[config.mk]
export PLATFORM = ihp-sg13g2
export DESIGN_NAME = regfile_2r1w_sb
export DESIGN_NICKNAME = d
export VERILOG_FILES = /design/src/rtl/regfile_2r1w_sb.sv
export SDC_FILE = /design/constraint.sdc
export NUM_CORES = 2
export LEC_CHECK = 0
export ABC_AREA = 1
export BUFFER_PORTS_ARGS = -buffer_cell sg13g2_buf_2
export CORE_MARGIN = 20
export CORE_UTILIZATION = 31
export CTS_CLUSTER_SIZE = 4
export DETAILED_ROUTE_END_ITERATION = 6
export PLACE_DENSITY = 0.42
export SYNTH_ARGS = -nofsm -noshare
export SYNTH_HDL_FRONTEND = slang
export SYNTH_SLANG_ARGS = --single-unit
[constraint.sdc]
create_clock -name clk -period 1.7 [get_ports clk]
set_clock_uncertainty 0.15 [all_clocks]
set_input_delay 0.255 -clock clk [delete_from_list [all_inputs] [get_ports clk]]
set_output_delay 0.255 -clock clk [all_outputs]
set_load 0.005 [all_outputs]
[src/rtl/regfile_2r1w_sb.sv]
// regfile_2r1w_sb
//   Architectural integer register file (N_REGS x N_BITS) with two
//   combinational read ports, one write port fed by the W stage, and a
//   per-register scoreboard of in-flight writes giving decode a RAW stall.
//
//   Optional feature macro: RF_BYPASS_EN
//     defined   - same-cycle write-through to the read ports, and busy uses
//                 the post-write-back count.
//     undefined - reads and busy reflect registered state only.
//
// Ports
//   clk, rst_n           core clock, async active-low reset
//   wr_en/wr_addr/wr_data write-back from W stage
//   rs1_addr/rs2_addr     read addresses; rs1_data/rs2_data combinational
//   iss_en/iss_rd         decode issues an instruction writing iss_rd
//   rs1_busy/rs2_busy     read register has writes in flight
//   stall                 RAW hazard or issue target counter saturated
//   sb_err                sticky: write-back to a register with no write in flight
module regfile_2r1w_sb #(
  parameter int N_BITS   = 32,
  parameter int N_REGS   = 32,
  parameter int SB_CNT_W = 2,
  localparam int AW      = $clog2(N_REGS)
) (
  input  logic              clk,
  input  logic              rst_n,
  input  logic              wr_en,
  input  logic [AW-1:0]     wr_addr,
  input  logic [N_BITS-1:0] wr_data,
  input  logic [AW-1:0]     rs1_addr,
  input  logic [AW-1:0]     rs2_addr,
  output logic [N_BITS-1:0] rs1_data,
  output logic [N_BITS-1:0] rs2_data,
  input  logic              iss_en,
  input  logic [AW-1:0]     iss_rd,
  output logic              rs1_busy,
  output logic              rs2_busy,
  output logic              stall,
  output logic              sb_err
);

  localparam logic [SB_CNT_W-1:0] CNT_MAX = {SB_CNT_W{1'b1}};

  logic [N_BITS-1:0]   regs_q [N_REGS];
  logic [N_BITS-1:0]   regs_d [N_REGS];
  logic [SB_CNT_W-1:0] cnt_q  [N_REGS];
  logic [SB_CNT_W-1:0] cnt_d  [N_REGS];
  logic                sb_err_q, sb_err_d;

  logic wr_vld;
  assign wr_vld = wr_en && (wr_addr != '0);

  // Next state: data write, per-register counters, sticky underflow flag.
  // Entry 0 is never written, so it stays at its reset value of zero.
  always_comb begin
    logic inc, dec;
    regs_d   = regs_q;
    cnt_d    = cnt_q;
    sb_err_d = sb_err_q;
    inc      = 1'b0;
    dec      = 1'b0;
    if (wr_vld) regs_d[wr_addr] = wr_data;
    for (int r = 1; r < N_REGS; r++) begin
      inc = iss_en && (iss_rd == AW'(r)) && (cnt_q[r] != CNT_MAX);
      dec = wr_en && (wr_addr == AW'(r)) && (cnt_q[r] != '0);
      if (inc && !dec)      cnt_d[r] = cnt_q[r] + 1'b1;
      else if (dec && !inc) cnt_d[r] = cnt_q[r] - 1'b1;
    end
    if (wr_vld && (cnt_q[wr_addr] == '0)) sb_err_d = 1'b1;
  end

  always_ff @(posedge clk or negedge rst_n) begin
    if (!rst_n) begin
      for (int r = 0; r < N_REGS; r++) begin
        regs_q[r] <= '0;
        cnt_q[r]  <= '0;
      end
      sb_err_q <= 1'b0;
    end else begin
      regs_q   <= regs_d;
      cnt_q    <= cnt_d;
      sb_err_q <= sb_err_d;
    end
  end

`ifdef RF_BYPASS_EN
  // Busy drops in the same cycle as the write-back that retires the last
  // in-flight write, unless an issue to the same register refills it.
  function automatic logic busy_f(input logic [AW-1:0] a, input logic [SB_CNT_W-1:0] c);
    logic wr_hit, iss_hit;
    wr_hit  = wr_en && (wr_addr == a) && (a != '0);
    iss_hit = iss_en && (iss_rd == a);
    return (c != '0) && !((c == SB_CNT_W'(1)) && wr_hit && !iss_hit);
  endfunction

  assign rs1_data = (wr_vld && (wr_addr == rs1_addr)) ? wr_data : regs_q[rs1_addr];
  assign rs2_data = (wr_vld && (wr_addr == rs2_addr)) ? wr_data : regs_q[rs2_addr];
  assign rs1_busy = busy_f(rs1_addr, cnt_q[rs1_addr]);
  assign rs2_busy = busy_f(rs2_addr, cnt_q[rs2_addr]);
`else
  assign rs1_data = regs_q[rs1_addr];
  assign rs2_data = regs_q[rs2_addr];
  assign rs1_busy = (cnt_q[rs1_addr] != '0);
  assign rs2_busy = (cnt_q[rs2_addr] != '0);
`endif

  // A saturated target drops the issue; the issuer must hold and retry.
  // cnt_q[0] never leaves zero, so x0 is never busy nor saturated.
  assign stall  = rs1_busy || rs2_busy || (iss_en && (cnt_q[iss_rd] == CNT_MAX));
  assign sb_err = sb_err_q;

endmodule
==> qor.csv <==
stage,metric,value,unit
timing,setup_violations,68,
timing,fin_ws,-0.338,ns
place,dp.cells,8142,
power_and_ir_drop,power.leakage,13600,nW
route,drtIter0Drc,4126,
place,place_congestion,0.505,
power_and_ir_drop,powerDensity,661,mW/mm2
yosys,ys_seq_area_frac,0.483,
yosys,synth_ff_type,dfrbpq_1,
cells_and_area,final_nets,8726,
timing,max_freq,0.491,GHz
timing,grt_setup_unrepaired,true,
timing,drv_slew,0,
yosys,synth_area,0.107,mm2
critical_path,crit_path_start,rs2_addr[0],
outcome,failed_checks,"max-fanout violations, negative setup slack",
yosys,synth.area.top_cells,"dfrbpq_1, nand2_1, o21ai_1, a22oi_1, a21oi_1",
die,die_w,627,um
yosys,yosys.area.top_type_share,0.483,
place,dp_slack,-0.834,ns
critical_path,worstSetupPathType,in -> out,
clock_network,clkSlewWorstSetupHoldPaths,0.02,ns
grt,globalRouteOverflowTotal,0,
outcome,status,"complete, but fails checks",
clock_network,h-tree-depth,6,
clock_network,cts_buffers,345,
timing,worstMarginPinSlew,0.406,ns
grt,track_usage,0.117,
die,start_util,0.313,
route,drcViolationCount,0,
critical_path,regToRegStartpoint,cnt_q[39]$_DFFE_PN0P_,
yosys,synth_largest_area_cell,dfrbpq_1,
critical_path,critPathLaunchType,primary input,
route,via_count,60100,
min_path,hold_path.class,in -> reg,
die,die_h,627,um
min_path,hold_start,wr_data[31],
yosys,avgSynthCellArea,15.1,um2
timing,drv_fanout,1,
die,coreArea,0.342,mm2
die,rows,154,
cells_and_area,final_cell_count_no_fill,8694,
yosys,yosysMostFrequentCell,nand2_1,
clock_network,cts.sinks,1055,
grt,grt_first_pass_wirelength,518000,um
timing,hold_viol_final,0,
critical_path,cp.required,1.29,ns
route,dr.pass1.iters,5,
clock_network,cts_tree,built,
critical_path,crit_path_end_kind,output pin,
die,taps,0,
die,ioPinCount,124,
timing,tns,-13.18,ns
timing,period_share,1.20,
place,place.port_buffers,123,
timing,fin_crit,2.04,ns
yosys,synth-seq-cells,1055,
yosys,synthTopCellsByCount,"nand2_1, dfrbpq_1, o21ai_1",
yosys,syn_inst,7078,
grt,grt_pass1_vias,59600,
route,detail_route.vias_per_cell,6.92,
place,post-dp-hpwl,284000,um
die,dieArea,0.394,mm2
cells_and_area,fin_util,0.429,
route,drtAntennaViolNets,0,
power_and_ir_drop,ir_drop,0.0364,V
critical_path,cp_max_fo,6,
yosys,yosys_warnings,1,
clock_network,root_buffer,buf_16,
timing,max_slew_margin,0.838,
yosys,syn_nets,7134,
cells_and_area,syn2layout_area_growth,37.1,%
critical_path,crit_arrival,1.63,ns
route,routedWlPerCell,42.6,um
clock_network,clock_path_buffers,4,
route,routed_wl,371000,um
grt,grt_max_degree,17,
job,max_cap_violations,0,
grt,antenna_found_initial,5,
cells_and_area,drive_gt1_frac,0.229,
yosys,synth_cell_types,36,
clock_network,clk_latency,0.45,ns
## path summary, 6_finish.rpt
path | endpoint | slack, ns | cells after the start
setup / recovery | rs2_data[20] | -0.34 | 15
hold / removal | regs_q[895]$_DFFE_PN0P_ | 0.08 | 3
setup reg to reg | sb_err$_DFFE_PN0P_ | 0.31 | 11
hold reg to reg | sb_err$_DFFE_PN0P_ | 0.14 | 1
max in group asynchronous | regs_q[420]$_DFFE_PN0P_ | 0.29 | 7
min in group asynchronous | regs_q[358]$_DFFE_PN0P_ | 0.46 | 3
## power by group
group | internal, mW | switching, mW | total, mW
Sequential | 40.0 | 2.82 | 42.9
Clock | 31.5 | 11.6 | 43.1
Combinational | 5.23 | 5.81 | 11.0
## cell type report
type / count / area (um2)
clock buffer: 369 / 16700
antenna: 1 / 5.44
multi-input combinational: 5105 / 45400
inverter: 169 / 1140
fill: 20500 / 195000
sequential: 1055 / 51900
clock inverter: 1 / 5.44
timing repair buffer: 1994 / 31500
## through the flow
step | area [um2] | hold WS [ns] | total power, mW
4_1_cts | 144000 | 0.00355 | 96.3
3_5_place_dp | 120000 | 0.134 | 52.4
5_1_grt | 147000 | 0.0133 | 99.6
6_report | 147000 | 0.0759 | 97.0
3_3_place_gp | 120000 | 0.131 | 52.3
2_1_floorplan | 107000 | 0.118 | 47.5
## registers in the layout, indices dropped and copies added, names as in the netlist
| name | cells |
|---|---|
| regs_q | 992 |
| sb_err | 1 |
| cnt_q | 62 |
## worst max-delay path, cell delays in order
cell     delay, ns
buf_16        0.06
buf_16        0.07
nor2_2        0.11
buf_2         0.13
buf_16        0.09
buf_16        0.08
buf_16        0.07
buf_8         0.07
buf_8         0.07
a22oi_1       0.06
nand3_1       0.06
nand3_1       0.07
a22oi_1       0.22
buf_8         0.14
buf_8         0.07
## placed cells by master, fill, tap and decap left out, drive strengths merged, types with 39 or more instances in the layout
cell,n
a221oi,43
nand4,207
buf,2325
a22oi,494
nor3,54
xnor2,39
nor2,212
o21ai,1053
nand2,1935
dfrbpq,1055
and2,50
a21oi,501
inv,170
nand3,431
## per-layer routing
layer	vias to the layer above	wire [um]	track usage
Metal5	-	467	0.0000765
Metal4	55	16500	0.00410
Metal3	2171	181000	0.210
Metal2	29300	173000	0.259
Metal1	28600	-	-
## cells by family (layout without fill, tap and decap cells)
logic type,after synthesis,in the layout,share of synthesized area
buf+inv,918,2533,0.102
compound gates,2094,2094,0.188
flops,1055,1055,0.483
mux,1,1,0.000170
xor+xnor,41,41,0.00556
other cells,0,1,0
simple gates,2969,2969,0.221
## what timing repair did
item                       4_1_cts  5_1_grt
setup buffers                  114       82
setup endpoints to repair       67       67
gates resized for setup        607      330
gates cloned                     0        0
pin swaps                      239      250
hold buffers                    38        0
hold endpoints to repair       160        0
No activity file was read; power rests on OpenSTA's default activity.
